$ cat config.mk
export PLATFORM = ihp-sg13g2
export DESIGN_NAME = write_ptr_flag_block_flat
export DESIGN_NICKNAME = d
export VERILOG_FILES = /design/src/rtl/write_ptr_flag_block_if.sv /design/src/rtl/write_ptr_flag_block.sv /design/src/flat_wrapper.sv
export SDC_FILE = /design/constraint.sdc
export NUM_CORES = 1
export LEC_CHECK = 0
export BUFFER_PORTS_ARGS = -buffer_cell sg13g2_buf_2
export CELL_PAD_IN_SITES_DETAIL_PLACEMENT = 0
export CELL_PAD_IN_SITES_GLOBAL_PLACEMENT = 2
export CORE_ASPECT_RATIO = 0.8
export CORE_MARGIN = 24
export CORE_UTILIZATION = 35
export DETAILED_ROUTE_END_ITERATION = 10
export GPL_TIMING_DRIVEN = 0
export MAX_ROUTING_LAYER = Metal4
export PLACE_DENSITY_LB_ADDON = 0.15
export SETUP_SLACK_MARGIN = 0.5
export SLEW_MARGIN = 30
export SYNTH_ARGS = -nofsm -noshare
export SYNTH_HDL_FRONTEND = slang
export SYNTH_SLANG_ARGS = --single-unit
$ cat constraint.sdc
create_clock -name write_clock_i -period 2 [get_ports write_clock_i]
set_clock_uncertainty 0.2 [all_clocks]
set_input_delay 0 -clock write_clock_i [delete_from_list [all_inputs] [get_ports write_clock_i]]
set_output_delay 0 -clock write_clock_i [all_outputs]
set_load 0.02 [all_outputs]
$ cat src/rtl/write_ptr_flag_block_if.sv
// Write-side port bundle of the async FIFO pointer/flag block.
// The slave modport is the block's own view of these signals.
interface write_ptr_flag_block_if #(
    parameter int ADDR_SIZE = 3
);
    logic                 write_inc_i;
    logic [ADDR_SIZE:0]   read_pointer_i;
    logic [ADDR_SIZE:0]   almost_full_thresh_i;
    logic                 write_ovf_clear_i;
    logic                 write_accept_o;
    logic [ADDR_SIZE-1:0] write_addr_o;
    logic [ADDR_SIZE:0]   write_pointer_o;
    logic                 write_full_o;
    logic                 write_almost_full_o;
    logic [ADDR_SIZE:0]   write_level_o;
    logic                 write_overflow_o;

    modport slave (
        input  write_inc_i, read_pointer_i, almost_full_thresh_i, write_ovf_clear_i,
        output write_accept_o, write_addr_o, write_pointer_o, write_full_o,
               write_almost_full_o, write_level_o, write_overflow_o
    );

    modport master (
        output write_inc_i, read_pointer_i, almost_full_thresh_i, write_ovf_clear_i,
        input  write_accept_o, write_addr_o, write_pointer_o, write_full_o,
               write_almost_full_o, write_level_o, write_overflow_o
    );
endinterface

$ cat src/rtl/write_ptr_flag_block.sv
// Write-domain half of an async FIFO: binary/Gray write pointer, read-pointer
// synchroniser, and registered fill level, full, almost-full and sticky overflow.
module write_ptr_flag_block #(
    parameter int ADDR_SIZE   = 3,
    parameter int SYNC_STAGES = 2
) (
    input  logic                    write_clock_i,
    input  logic                    write_reset_i,
    write_ptr_flag_block_if.slave   bus
);
    localparam int PW    = ADDR_SIZE + 1;
    localparam int DEPTH = 1 << ADDR_SIZE;
    localparam logic [PW-1:0] DEPTH_W = PW'(DEPTH);

    function automatic logic [PW-1:0] gray_to_bin(input logic [PW-1:0] g);
        logic [PW-1:0] b;
        b[PW-1] = g[PW-1];
        for (int i = PW - 2; i >= 0; i--) begin
            b[i] = b[i+1] ^ g[i];
        end
        return b;
    endfunction

    logic [PW-1:0] r_sync [SYNC_STAGES];
    logic [PW-1:0] r_wbin;
    logic [PW-1:0] r_wgray;
    logic [PW-1:0] r_level;
    logic          r_full;
    logic          r_almost_full;
    logic          r_overflow;

    logic          w_accept;
    logic          w_ovf_event;
    logic [PW-1:0] w_rbin;
    logic [PW-1:0] w_wbin_next;
    logic [PW-1:0] w_level_next;
    logic [PW-1:0] w_thresh_eff;

    assign w_accept     = bus.write_inc_i & ~r_full;
    assign w_ovf_event  = bus.write_inc_i & r_full;
    assign w_rbin       = gray_to_bin(r_sync[SYNC_STAGES-1]);
    assign w_wbin_next  = r_wbin + PW'(w_accept);
    assign w_level_next = w_wbin_next - w_rbin;
    assign w_thresh_eff = (bus.almost_full_thresh_i > DEPTH_W) ? DEPTH_W : bus.almost_full_thresh_i;

    // Plain flop chain: the first stage may go metastable, so nothing
    // combinational may sit between stages.
    always_ff @(posedge write_clock_i) begin
        // NOTE: non-blocking assignments so every stage samples its
        // predecessor's pre-edge value; blocking would collapse the chain.
        if (write_reset_i) begin
            for (int i = 0; i < SYNC_STAGES; i++) r_sync[i] <= '0;
        end else begin
            r_sync[0] <= bus.read_pointer_i;
            for (int i = 1; i < SYNC_STAGES; i++) r_sync[i] <= r_sync[i-1];
        end
    end

    always_ff @(posedge write_clock_i) begin
        if (write_reset_i) begin
            r_wbin        <= '0;
            r_wgray       <= '0;
            r_level       <= '0;
            r_full        <= 1'b0;
            r_almost_full <= 1'b0;
            r_overflow    <= 1'b0;
        end else begin
            r_wbin        <= w_wbin_next;
            r_wgray       <= w_wbin_next ^ (w_wbin_next >> 1);
            r_level       <= w_level_next;
            r_full        <= (w_level_next == DEPTH_W);
            r_almost_full <= (w_level_next >= w_thresh_eff);
            // Set beats clear when both happen in one cycle.
            r_overflow    <= w_ovf_event | (r_overflow & ~bus.write_ovf_clear_i);
        end
    end

    assign bus.write_accept_o      = w_accept;
    assign bus.write_addr_o        = r_wbin[ADDR_SIZE-1:0];
    assign bus.write_pointer_o     = r_wgray;
    assign bus.write_full_o        = r_full;
    assign bus.write_almost_full_o = r_almost_full;
    assign bus.write_level_o       = r_level;
    assign bus.write_overflow_o    = r_overflow;
endmodule

$ cat src/flat_wrapper.sv
// flat-port wrapper written by rule: the top's interface ports become plain ports
module write_ptr_flag_block_flat 
#(
    parameter int ADDR_SIZE   = 3,
    parameter int SYNC_STAGES = 2
)
  (write_clock_i, write_reset_i, bus_write_inc_i, bus_read_pointer_i, bus_almost_full_thresh_i, bus_write_ovf_clear_i, bus_write_accept_o, bus_write_addr_o, bus_write_pointer_o, bus_write_full_o, bus_write_almost_full_o, bus_write_level_o, bus_write_overflow_o);
  write_ptr_flag_block_if #(.ADDR_SIZE(ADDR_SIZE)) bus_i ();
  input  logic write_clock_i;
  input  logic write_reset_i;
  input wire logic [$bits(bus_i.write_inc_i)-1:0] bus_write_inc_i;
  input wire logic [$bits(bus_i.read_pointer_i)-1:0] bus_read_pointer_i;
  input wire logic [$bits(bus_i.almost_full_thresh_i)-1:0] bus_almost_full_thresh_i;
  input wire logic [$bits(bus_i.write_ovf_clear_i)-1:0] bus_write_ovf_clear_i;
  output wire logic [$bits(bus_i.write_accept_o)-1:0] bus_write_accept_o;
  output wire logic [$bits(bus_i.write_addr_o)-1:0] bus_write_addr_o;
  output wire logic [$bits(bus_i.write_pointer_o)-1:0] bus_write_pointer_o;
  output wire logic [$bits(bus_i.write_full_o)-1:0] bus_write_full_o;
  output wire logic [$bits(bus_i.write_almost_full_o)-1:0] bus_write_almost_full_o;
  output wire logic [$bits(bus_i.write_level_o)-1:0] bus_write_level_o;
  output wire logic [$bits(bus_i.write_overflow_o)-1:0] bus_write_overflow_o;
  assign bus_i.write_inc_i = bus_write_inc_i;
  assign bus_i.read_pointer_i = bus_read_pointer_i;
  assign bus_i.almost_full_thresh_i = bus_almost_full_thresh_i;
  assign bus_i.write_ovf_clear_i = bus_write_ovf_clear_i;
  assign bus_write_accept_o = bus_i.write_accept_o;
  assign bus_write_addr_o = bus_i.write_addr_o;
  assign bus_write_pointer_o = bus_i.write_pointer_o;
  assign bus_write_full_o = bus_i.write_full_o;
  assign bus_write_almost_full_o = bus_i.write_almost_full_o;
  assign bus_write_level_o = bus_i.write_level_o;
  assign bus_write_overflow_o = bus_i.write_overflow_o;
  write_ptr_flag_block #(.ADDR_SIZE(ADDR_SIZE), .SYNC_STAGES(SYNC_STAGES)) u_core (.write_clock_i(write_clock_i), .write_reset_i(write_reset_i), .bus(bus_i));
endmodule
== Word-level counts from Yosys, hierarchy flattened ==
Memory sizes are Yosys's and may differ from the RTL's.
Index checks and enable logic that the tools add are counted.
Cells by class
  add/subtract/negate cells: 2
  muxes and demuxes: 6
  equal/unequal tests: 1
  bitwise operators: 12
  $lt $le $gt $ge: 2
Operators by type and width (count)
  $mux 4: 3
  $add 4x1->4: 1
  $eq 4x4->1 const B: 1
  $ge 4x4->1: 1
  $gt 4x4->1 const B: 1
  $sub 4x4->4: 1
  $xor 4x3->4: 1
  $and 1x1->1: 3
  $mux 1: 3
  $or 1x1->1: 3
  $xor 1x1->1: 3
  $not 1->1: 2
Word-level totals
  bits in registers: 15
  bits in writable memories: 8
  memories kept: 1
  bits of input ports: 12
Memories
  u_core.r_sync: words 2, width 4, rd ports 2, clocked after memory_dff 0, write ports 2, RTL line write_ptr_flag_block.sv:24  | logic [PW-1:0] r_sync [SYNC_STAGES];

== Depth between registers and ports, before layout ==
Gate-level depths: netlist (run 1).
  depth after elaboration: 5
  gate-level depth with buffers: 10

== Worst setup path after synthesis (run 1) ==
Ideal clock, no wire load.
  kind: register -> register
  from: reg u_core.r_full, in the netlist u_core.bus.write_full_o
  to: reg u_core.r_full, in the netlist u_core.bus.write_full_o
  stages on the path, launching flop included: 10
  clock period less this slack: 1793 ps
  arrival: 1475 ps
  setup time: 118 ps
  path buffers: 1
  setup slack: 207 ps
  path through: dfrbpq_1 > nor2b_1 > buf_1 > and3_1 > xnor2_1 > mux2_2 > mux2_2 > xor2_1 > nor2_1 > and3_1
On the way
  longest elaborated chain between the ends: 5
RTL lines
  start, declared: RTL line write_ptr_flag_block.sv:28  | logic r_full;
  start signal, assigned: RTL line write_ptr_flag_block.sv:71  | r_full <= (w_level_next == DEPTH_W);
  $not 1->1: RTL line write_ptr_flag_block.sv:39  | assign w_accept = bus.write_inc_i & ~r_full;
  $and 1x1->1: RTL line write_ptr_flag_block.sv:39
  net bus_write_accept_o: RTL line flat_wrapper.sv:15  | output wire logic [$bits(bus_i.write_accept_o)-1:0] bus_write_accept_o;
  $add 4x1->4: RTL line write_ptr_flag_block.sv:42  | assign w_wbin_next = r_wbin + PW'(w_accept);
  $sub 4x4->4: RTL line write_ptr_flag_block.sv:43  | assign w_level_next = w_wbin_next - w_rbin;
  $eq 4x4->1: RTL line write_ptr_flag_block.sv:71
The timed path passes the listed nets, and every way through them passes these cells.
A chain may end at the register's enable or synchronous reset.

== Worst setup path in the final report (run 1) ==
  from: reg u_core.r_full, in the netlist u_core.bus.write_full_o
  to: reg u_core.r_full, in the netlist u_core.bus.write_full_o
On the way
  longest elaborated chain between the ends: 5
RTL lines (RTL line)
  $not 1->1: write_ptr_flag_block.sv:39
  $and 1x1->1: write_ptr_flag_block.sv:39
  $add 4x1->4: write_ptr_flag_block.sv:42
  $sub 4x4->4: write_ptr_flag_block.sv:43
  $eq 4x4->1: write_ptr_flag_block.sv:71
No other way between the ends.

==> results of run 1 <==
==> power groups by stage <==
stage / logic (uW) / registers, uW / clock network [uW]
2_1_floorplan: 105 / 663 / 0
3_3_place_gp: 167 / 648 / 0
3_5_place_dp: 173 / 649 / 0
4_1_cts: 210 / 641 / 200
5_1_grt: 258 / 643 / 216
6_report: 235 / 642 / 189
==> metrics by stage <==
stage	hold slack, ns	std cells
floorplan	-0.129	133
global placement	-0.0458	159
detailed placement	-0.0437	166
CTS	0.00772	202
global route	0.0515	217
finish	0.0390	217
==> worst max path at each step <==
stage / cells after the start / slack [ns] / to / startpoint
after CTS: 11 / 0.28 / u_core.bus.write_almost_full_o / u_core.bus.write_full_o
after global placement: 8 / 0.05 / u_core.bus.write_full_o / u_core.r_sync[0][7]
after detailed placement: 9 / 0.03 / u_core.bus.write_full_o / u_core.r_sync[0][7]
final: 11 / 0.27 / u_core.bus.write_full_o / u_core.bus.write_full_o
after floorplan: 8 / 0.24 / u_core.bus.write_full_o / u_core.r_sync[0][7]
after global routing: 9 / 0.19 / u_core.bus.write_almost_full_o / u_core.r_sync[0][7]
==> registers in the layout, indices dropped and copies added, names as in the netlist <==
signal                          count
u_core.bus.write_overflow_o         1
u_core.bus.write_level_o            4
u_core.bus.write_pointer_o          4
u_core.bus.write_full_o             1
u_core.r_sync                       8
u_core.r_wbin                       3
u_core.bus.write_almost_full_o      1
==> synth_stat cells <==
cell,count,area (um^2)
nand2b_1,1,9.07
buf_2,2,18.1
dfrbpq_1,22,1080
a21oi_1,3,27.2
xnor2_1,7,102
buf_1,4,29.0
a221oi_1,4,58.1
nor2_1,20,145
nand2_1,3,21.8
and3_1,2,25.4
xor2_1,7,102
o21ai_1,6,54.4
or2_1,1,9.07
a22oi_1,2,21.7
and2_1,1,9.07
tiehi,1,7.26
mux2_2,3,59.9
a21o_1,2,25.4
inv_1,4,21.8
buf_4,1,14.5
mux2_1,3,54.4
or3_1,1,12.7
nor3_1,2,18.1
nor2b_1,10,90.7
==> worst reg2reg max path, stage delays in order, from the launching register on <==
cell and delay, ns:
dfrbpq_2 0.19, nor2b_1 0.06, buf_2 0.10, buf_8 0.08
and3_2 0.14, xnor2_1 0.10, buf_2 0.11, mux2_2 0.18
mux2_2 0.14, xor2_1 0.11, nor2_2 0.08, and3_1 0.12
==> metal layers <==
| layer | vias to the layer above | part of all wire [%] | routed length, um | track usage [%] |
|---|---|---|---|---|
| Metal5 | - | 0 | 0 | - |
| Metal4 | 0 | 1.1 | 45 | 0 |
| Metal3 | 11 | 40 | 1620 | 5.20 |
| Metal2 | 424 | 59 | 2360 | 9.58 |
| Metal1 | 575 | - | - | - |
==> final cells by class <==
cell class / instances / area [um^2]
Fill cell: 343 / 2390
Sequential cell: 22 / 1080
Multi-Input combinational cell: 78 / 856
Timing Repair Buffer: 77 / 753
Tie cell: 22 / 160
Buffer: 7 / 78.0
Clock buffer: 5 / 72.6
Inverter: 4 / 21.8
Clock inverter: 2 / 10.9
==> what timing repair did <==
action / 4_1_cts / 5_1_grt
gates resized for setup: 13 / 7
hold endpoints to repair: 9 / 0
endpoints found under the setup margin: 5 / 4
setup buffers: 19 / 15
hold buffers: 10 / 0
pin swaps: 7 / 14
==> logic make-up after synthesis <==
| group | count (synthesis) | synth area share (%) |
|---|---|---|
| AO/OA/AOI/OAI | 17 | 9.28 |
| XOR/XNOR | 14 | 10.1 |
| flip-flops | 22 | 53.5 |
| other | 1 | 0.360 |
| buffers and inverters | 11 | 4.14 |
| multiplexers | 6 | 5.68 |
| AND/OR/NAND/NOR | 41 | 16.9 |
==> results.py, run 1 <==
metrics = {
    "worst_hold_path": {
        "min-delay-start": "bus_almost_full_thresh_i[0]",
        "hold_path.class": "input pin to register",
        "hold_end": "u_core.bus.write_almost_full_o",
        "hold_depth": 5,
    },
    "pwr": {
        "power.total_uw": 1070,
        "power_frac_comb_pct": 22.1,
        "internal-power_uw": 854,
        "vdd_drop_max_uv": 3580,
        "switching_share_pct": 19.9,
        "p_per_area_nw_per_um2": 351,
        "p_seq_share_pct": 60.2,
        "power_switching_uw": 212,
        "p_leak_uw": 0.161,
        "clkPwrFrac_pct": 17.7,
    },
    "layout": {
        "final_nets": 229,
        "drive_above_1_share_pct": 24.4,
        "diodes": 0,
        "final_cell_area_um2": 3040,
        "final_common_cell": "buf_1",
        "layout_common_cells": "buf_1, buf_2, tiehi",
        "fin_util_pct": 55.9,
        "area_growth_pct": 50.7,
    },
    "placement": {
        "gp_congestion": 0.634,
        "placed_cell_area_um2": 2460,
        "dp_hpwl_um": 2770,
        "port_buffers": 26,
        "place_worst_setup_slack_ns": 0.0265,
    },
    "critical_path": {
        "path_buf_inv": 3,
        "rr_worst_depth": 11,
        "critPathArrivalTime_ns": 1.61,
        "cp-end-kind": "register",
        "worstPathRequired_ns": 1.88,
        "slowest_stage": "dfrbpq_2",
        "critPathMaxFanout": 6,
        "max_stage_delay_ns": 0.19,
        "timing.rr.start": "u_core.bus.write_full_o",
        "path_class": "register to register",
        "r2r_setup_slack_ns": 0.27,
        "startpoint_type": "register",
        "path_cells": "nor2b_1 -> buf_2 -> buf_8 -> and3_2 -> xnor2_1 -> buf_2 -> mux2_2 -> mux2_2 -> xor2_1 -> nor2_2 -> and3_1",
        "r2r_end": "u_core.bus.write_full_o",
        "crit_family": "simple AND/OR/NAND/NOR gates",
    },
    "die": {
        "num_rows": 17,
        "initial_utilization_pct": 37.1,
        "die_h_um": 116,
        "die_w_um": 133,
        "core_region_area_um2": 5430,
        "pin_count": 27,
        "die_area_um2": 15400,
        "well_tap_count": 0,
    },
    "cts": {
        "htree_levels": 2,
        "numCtsBuffers": 5,
        "clkLatencyLatePin_ns": 0.19,
        "clockBufferDepth": 2,
        "root_buffer": "buf_4",
        "path_clk_slew_ns": 0.04,
        "clock-sinks": 22,
        "cts_tree": "built",
    },
    "logic_synthesis": {
        "ys_ff_latch": 22,
        "netlist_area_um2": 2010,
        "synth.avg_cell_area_um2": 18.0,
        "netlist-cell-type-count": 24,
        "yosysWarnings": 1,
        "ys_seq_area_share_pct": 53.5,
        "synth_cells": 112,
    },
    "routing": {
        "drc": 0,
        "drtPass1Iterations": 4,
        "drt-wirelength-per-cell_um": 18.5,
        "wirelength_um": 4030,
        "avgViaCountPerCell": 4.65,
        "ant_nets": 0,
        "vias": 1010,
        "drtIter0Drc": 64,
    },
    "global_routing": {
        "grt_max_degree": 9,
        "grt_pass1_wl_um": 6120,
        "grt_pass1_vias": 971,
        "grt_overflow": 0,
        "grt.total_usage_pct": 4.95,
        "antenna_found_initial": 0,
    },
    "status": {
        "outcome": "finished clean",
    },
    "job": {
        "drv_cap": 0,
    },
    "timing": {
        "slew_viol_final": 0,
        "max_freq_ghz": 0.577,
        "rsz0062_at_grt": "yes",
        "tightest_slew_ns": 0.179,
        "fin_crit_sh_pct": 86.7,
        "drv_fanout": 0,
        "relSlewSlack_pct": 92.9,
        "setup_viol": 0,
        "final_hold_viol_count": 0,
        "tns_ns": 0,
        "period_minus_slack_ns": 1.73,
        "fin_ws_ns": 0.266,
    },
}
Note: power is estimated with default switching activity, not from simulation.
==> inputs of run 2 (changes only) <==
--- a/config.mk
+++ b/config.mk
@@ -5,12 +5,13 @@
 export SDC_FILE = /design/constraint.sdc
 export NUM_CORES = 1
 export LEC_CHECK = 0
+export ABC_AREA = 1
 export BUFFER_PORTS_ARGS = -buffer_cell sg13g2_buf_2
 export CELL_PAD_IN_SITES_DETAIL_PLACEMENT = 0
 export CELL_PAD_IN_SITES_GLOBAL_PLACEMENT = 2
 export CORE_ASPECT_RATIO = 0.8
 export CORE_MARGIN = 24
-export CORE_UTILIZATION = 35
+export CORE_UTILIZATION = 34
 export DETAILED_ROUTE_END_ITERATION = 10
 export GPL_TIMING_DRIVEN = 0
 export MAX_ROUTING_LAYER = Metal4
==> run 2 against run 1 <==
Global-route usage increased by 0.14 points; hold slack got worse by 0.033 ns; combinational power increased by 14%; fmax increased by 12%; sequential power increased by 3.6%; largest power group unchanged; count of clock-buffer cells in the layout unchanged; worst setup slack improved by 0.18 ns; non-clock buffer count decreased by 25.
==> results.py, run 2 <==
metrics = {
    "logic_synthesis": {
        "yosysWarnings": 1,
        "synth_top_cell_by_area": "dfrbpq_1",
        "synth_cells": 126,
        "synth.area.top_cells": "dfrbpq_1, nand2_1, nand3_1",
        "ys_ff_latch": 22,
        "ys_seq_area_share_pct": 54.2,
        "synth.avg_cell_area_um2": 15.8,
        "netlist_area_um2": 1990,
        "netlist-cell-type-count": 21,
        "synth_top_area_share_pct": 54.2,
        "synthTopCellsByCount": "dfrbpq_1, nand2_1, nand3_1",
        "synthFlopType": "dfrbpq_1",
    },
    "cts": {
        "path_clk_slew_ns": 0.04,
        "numCtsBuffers": 5,
        "root_buffer": "buf_4",
        "clockBufferDepth": 2,
        "clkLatencyLatePin_ns": 0.19,
        "clock-sinks": 22,
        "cts_tree": "built",
        "htree_levels": 2,
    },
    "layout": {
        "final_nets": 223,
        "fin_util_pct": 51.5,
        "fillCellCount": 333,
        "regMostFlops": "u_core.r_sync",
        "drive_above_1_share_pct": 29.4,
        "final_common_cell": "buf_2",
        "layout_common_cells": "buf_2, buf_1, tiehi",
        "final_cell_area_um2": 2830,
        "area_growth_pct": 42.2,
        "diodes": 0,
        "largest_reg_flops": 8,
    },
    "routing": {
        "drc": 0,
        "drtIter0Drc": 41,
        "avgViaCountPerCell": 4.47,
        "wirelength_um": 3960,
        "drt-wirelength-per-cell_um": 18.8,
        "drtPass1Iterations": 4,
        "vias": 944,
        "ant_nets": 0,
    },
    "timing": {
        "rsz0062_at_grt": "yes",
        "tns_ns": 0,
        "period_minus_slack_ns": 1.55,
        "setup_viol": 0,
        "tightest_slew_ns": 0.175,
        "relSlewSlack_pct": 93.0,
        "drv_fanout": 0,
        "hold_ws_ns": 0.00553,
        "fin_crit_sh_pct": 77.6,
        "slew_viol_final": 0,
        "max_freq_ghz": 0.644,
        "final_hold_viol_count": 0,
    },
    "worst_hold_path": {
        "hold_depth": 7,
        "min-delay-start": "bus_almost_full_thresh_i[2]",
        "hold_path.class": "input pin to register",
        "hold_end": "u_core.bus.write_almost_full_o",
    },
    "global_routing": {
        "antenna_found_initial": 0,
        "grt.total_usage_pct": 5.09,
        "grt_max_degree": 9,
        "grt_pass1_wl_um": 6220,
        "grt_overflow": 0,
        "grt_pass1_vias": 971,
    },
    "die": {
        "num_rows": 17,
        "initial_utilization_pct": 36.2,
        "die_area_um2": 15500,
        "core_region_area_um2": 5490,
        "die_h_um": 116,
        "well_tap_count": 0,
        "die_w_um": 134,
        "pin_count": 27,
    },
    "critical_path": {
        "r2r_setup_slack_ns": 0.45,
        "path_cells": "inv_2 -> nand3_1 -> xnor2_1 -> nand2_2 -> nand2_2 -> inv_2 -> nand2_2 -> nand2_2 -> nand2_2 -> nand2_2 -> nand2_2 -> nand2_2 -> nor2_2 -> nor2_2 -> nor2_2",
        "crit_family": "simple AND/OR/NAND/NOR gates",
        "r2r_end": "u_core.bus.write_almost_full_o",
        "startpoint_type": "register",
        "rr_worst_depth": 15,
        "slowest_stage": "dfrbpq_2",
        "worstPathRequired_ns": 1.87,
        "max_stage_delay_ns": 0.20,
        "critPathMaxFanout": 4,
        "cp-end-kind": "register",
        "path_class": "register to register",
        "timing.rr.start": "u_core.bus.write_full_o",
        "path_buf_inv": 2,
        "crit_top_cell": "nand2_2",
        "critPathArrivalTime_ns": 1.43,
    },
    "pwr": {
        "p_per_area_nw_per_um2": 397,
        "vdd_drop_max_uv": 12600,
        "p_leak_uw": 0.179,
    },
    "placement": {
        "placed_cell_area_um2": 2380,
        "dp_hpwl_um": 2990,
        "port_buffers": 25,
        "gp_congestion": 0.628,
    },
    "job": {
        "drv_cap": 0,
    },
    "status": {
        "outcome": "finished clean",
    },
}
[run 2: through the flow]
| stage | setup slack, ns | total power, uW | instances |
|---|---|---|---|
| 2_1_floorplan | 0.510 | 809 | 147 |
| 6_report | 0.447 | 1120 | 211 |
| 3_5_place_dp | 0.399 | 881 | 174 |
| 3_3_place_gp | 0.448 | 873 | 172 |
| 4_1_cts | 0.485 | 1120 | 205 |
| 5_1_grt | 0.358 | 1190 | 211 |
[run 2: layout make-up]
cell class                      count  area, um^2  share of cell area, %
Sequential cell                    22        1080                   38.2
Multi-Input combinational cell     89         867                   30.7
Timing Repair Buffer               57         552                   19.5
Tie cell                           22         160                   5.64
Clock buffer                        5        72.6                   2.57
Inverter                           12        70.8                   2.50
Buffer                              2        14.5                  0.513
Clock inverter                      2        10.9                  0.385
[run 2: cells by family (layout without fill, tap and decap cells)]
family	after synthesis	in the layout	share of synthesized area [%]
flops	22	22	54.2
other cells	1	22	0.365
simple gates	75	75	32.4
buf+inv	14	78	4.20
compound gates	6	6	3.01
xor+xnor	8	8	5.84
[run 2: report_power, final]
group          internal [uW]  switching (uW)
clock                   95.0            94.5
combinational            119             150
sequential               652            12.9
total                    866             257
[run 2: worst register-to-register path, stage delays in order (launching register included)]
cell      delay [ns]
dfrbpq_2        0.20
inv_2           0.03
nand3_1         0.12
xnor2_1         0.19
nand2_2         0.10
nand2_2         0.05
inv_2           0.03
nand2_2         0.05
nand2_2         0.07
nand2_2         0.05
nand2_2         0.06
nand2_2         0.04
nand2_2         0.09
nor2_2          0.07
nor2_2          0.04
nor2_2          0.05
[run 2: what timing repair did]
| item | in CTS | in global routing |
|---|---|---|
| hold buffers | 9 | 0 |
| hold endpoints to repair | 13 | 0 |
| pin swaps | 9 | 17 |
| endpoints found under the setup margin | 3 | 5 |
| setup buffers | 15 | 6 |
| gates resized for setup | 8 | 9 |
[run 2: layer usage]
metal   routed length (um)  vias up  global-route usage, %
Metal5                   0        -                      -
Metal3                1780       10                   6.18
Metal2                2140      375                   8.78
Metal4                  42        0                      0
Metal1                   -      559                      -
[run 2: worst max-delay path by stage]
stage               depth (start not counted)               startpoint                             end
floorplan                                  12  u_core.bus.write_full_o  u_core.bus.write_almost_full_o
global placement                           12  u_core.bus.write_full_o  u_core.bus.write_almost_full_o
detailed placement                         15      u_core.r_sync[0][7]  u_core.bus.write_almost_full_o
CTS                                        15  u_core.bus.write_full_o  u_core.bus.write_almost_full_o
global route                               15  u_core.bus.write_full_o  u_core.bus.write_almost_full_o
finish                                     15  u_core.bus.write_full_o  u_core.bus.write_almost_full_o
==> inputs of run 3 (changes only) <==
--- a/config.mk
+++ b/config.mk
@@ -5,13 +5,13 @@
 export SDC_FILE = /design/constraint.sdc
 export NUM_CORES = 1
 export LEC_CHECK = 0
-export ABC_AREA = 1
+export ABC_AREA = 0
 export BUFFER_PORTS_ARGS = -buffer_cell sg13g2_buf_2
 export CELL_PAD_IN_SITES_DETAIL_PLACEMENT = 0
 export CELL_PAD_IN_SITES_GLOBAL_PLACEMENT = 2
 export CORE_ASPECT_RATIO = 0.8
 export CORE_MARGIN = 24
-export CORE_UTILIZATION = 34
+export CORE_UTILIZATION = 35
 export DETAILED_ROUTE_END_ITERATION = 10
 export GPL_TIMING_DRIVEN = 0
 export MAX_ROUTING_LAYER = Metal4
==> constraint.sdc (replaced) <==
create_clock -name write_clock_i -period 1.56 [get_ports write_clock_i]
set_clock_uncertainty 0.2 [all_clocks]
set_input_delay 0 -clock write_clock_i [delete_from_list [all_inputs] [get_ports write_clock_i]]
set_output_delay 0 -clock write_clock_i [all_outputs]
set_load 0.02 [all_outputs]
==> run 3 against run 2 <==
The run now ends with negative setup slack unresolved; total power rose by 24%; core utilization rose by 6.0 points; fmax fell by 6.9%; combinational power rose by 18%; routed wire length rose by 5.9%; final area rose by 10%; sequential power rose by 24%; via count rose by 5.9%; highest routed layer unchanged; count of clock-buffer cells in the layout rose by 1.
==> results.py, run 3 (synthesis results as in run 1) <==
metrics = {
    "die": {
        "initial_utilization_pct": 37.1,
        "pin_count": 27,
        "die_h_um": 116,
        "die_w_um": 133,
        "die_area_um2": 15400,
        "core_region_area_um2": 5430,
        "well_tap_count": 0,
        "num_rows": 17,
    },
    "routing": {
        "drtIter0Drc": 64,
        "drtPass1Iterations": 4,
        "drt-wirelength-per-cell_um": 19.5,
        "wirelength_um": 4190,
        "avgViaCountPerCell": 4.65,
        "drc": 0,
        "vias": 1000,
        "ant_nets": 0,
    },
    "timing": {
        "drv_fanout": 0,
        "final_hold_viol_count": 0,
        "fin_crit_sh_pct": 107,
        "slew_viol_final": 0,
        "tns_ns": -0.344,
        "period_minus_slack_ns": 1.67,
        "relSlewSlack_pct": 91.6,
        "tightest_slew_ns": 0.212,
        "max_freq_ghz": 0.600,
        "hold_ws_ns": 0.0165,
        "rsz0062_at_grt": "yes",
        "setup_viol": 4,
        "fin_ws_ns": -0.108,
    },
    "global_routing": {
        "grt.total_usage_pct": 5.23,
        "grt_pass1_vias": 1027,
        "grt_max_degree": 9,
        "grt_overflow": 0,
        "antenna_found_initial": 0,
        "grt_pass1_wl_um": 6440,
    },
    "critical_path": {
        "path_class": "register to register",
        "worstPathRequired_ns": 1.44,
        "worstSetupStartpoint": "u_core.bus.write_full_o",
        "critPathMaxFanout": 7,
        "cp-end-kind": "register",
        "timing.rr.start": "u_core.bus.write_full_o",
        "r2r_end": "u_core.bus.write_almost_full_o",
        "r2r_setup_slack_ns": -0.11,
        "cp-endpoint": "u_core.bus.write_almost_full_o",
        "critPathArrivalTime_ns": 1.54,
        "startpoint_type": "register",
        "rr_worst_depth": 11,
    },
    "placement": {
        "dp_hpwl_um": 2790,
        "port_buffers": 26,
        "place_worst_setup_slack_ns": -0.382,
        "gp_congestion": 0.593,
        "placedCellCount": 166,
    },
    "cts": {
        "clkLatencyLatePin_ns": 0.19,
        "clock-sinks": 22,
        "cts_tree": "built",
        "clockBufferDepth": 2,
        "htree_levels": 2,
        "path_clk_slew_ns": 0.04,
        "root_buffer": "buf_4",
        "numCtsBuffers": 5,
    },
    "job": {
        "drv_cap": 0,
    },
    "status": {
        "outcome": "complete, but fails checks",
        "violations": "negative setup slack",
    },
    "layout": {
        "drive_above_1_share_pct": 29.3,
        "area_growth_pct": 55.0,
        "final_nets": 226,
        "layout_common_cells": "buf_2, buf_1, tiehi",
        "fillCellCount": 325,
        "layoutNonFillerInstCount": 215,
        "regMostFlops": "u_core.r_sync",
        "final_common_cell": "buf_2",
        "diodes": 0,
        "largest_reg_flops": 8,
    },
    "worst_hold_path": {
        "hold_depth": 5,
        "hold_path.class": "input pin to register",
    },
    "pwr": {
        "p_per_area_nw_per_um2": 447,
        "p_leak_uw": 0.160,
        "vdd_drop_max_uv": 2630,
    },
}
run 3: cell types whose count changed in the layout (fill, tap and decap cells not counted), sizes merged, moves of 2 or more:
| cell | previous run | this run |
|---|---|---|
| nand2b | 3 | 1 |
| a221oi | 0 | 4 |
| nor2 | 15 | 20 |
| mux2 | 0 | 6 |
| and3 | 0 | 2 |
| nand3 | 13 | 0 |
| inv | 14 | 6 |
| o21ai | 2 | 6 |
| xor2 | 1 | 7 |
| buf | 55 | 77 |
| nand2 | 30 | 3 |
run 3: worst min-delay path by stage:
stage                                      from                        endpoint  slack, ns
floorplan                         write_reset_i     u_core.bus.write_level_o[3]      -0.13
global placement          bus_read_pointer_i[0]             u_core.r_sync[0][0]      -0.05
detailed placement        bus_read_pointer_i[0]             u_core.r_sync[0][0]      -0.05
CTS                               write_reset_i     u_core.bus.write_level_o[3]      -0.20
global route        bus_almost_full_thresh_i[1]  u_core.bus.write_almost_full_o       0.02
finish              bus_almost_full_thresh_i[1]  u_core.bus.write_almost_full_o       0.02
run 3: worst max-delay path, stage by stage (launching register included):
cell and delay, ns:
dfrbpq_2 0.19, nor2b_2 0.04, buf_8 0.08, buf_16 0.07
and2_1 0.08, buf_8 0.09, mux2_2 0.13, mux2_1 0.12
a221oi_1 0.16, xor2_1 0.14, o21ai_1 0.13, a21o_1 0.13
run 3: area by class of cell:
cell class / instances / area, um^2 / share of cell area, %
plain buffers: 7 / 103 / 3.31
flip-flops and latches: 22 / 1080 / 34.7
clock inverters: 2 / 10.9 / 0.349
clock buffers: 6 / 79.8 / 2.56
multi-input cells: 78 / 867 / 27.8
inverters: 4 / 21.8 / 0.698
repair buffers: 74 / 795 / 25.5
tie cells: 22 / 160 / 5.12
run 3: report_power, final:
part           total, uW  internal, uW  switching [uW]
registers            823           815            8.23
logic                318           174             144
clock network        255           129             125
run 3: stage by stage:
step / area, um^2 / utilization (%) / total power (uW)
2_1_floorplan: 2180 / - / 988
3_3_place_gp: 2420 / 44.6 / 1050
3_5_place_dp: 2470 / 45.5 / 1060
4_1_cts: 2960 / 54.4 / 1370
5_1_grt: 3120 / 57.5 / 1470
6_report: 3120 / 57.5 / 1400
run 3: what timing repair did:
item	4_1_cts	5_1_grt
pin swaps	12	11
endpoints found under the hold margin	9	3
setup endpoints to repair	13	12
hold buffers	7	3
setup buffers	28	3
gates resized for setup	17	16
run 3: per-layer routing:
metal / vias up / global-route usage (%) / wire length, um
Metal2: 410 / 9.93 / 2460
Metal1: 569 / - / -
Metal3: 21 / 5.66 / 1640
Metal4: 0 / 0 / 91
Metal5: - / - / 0
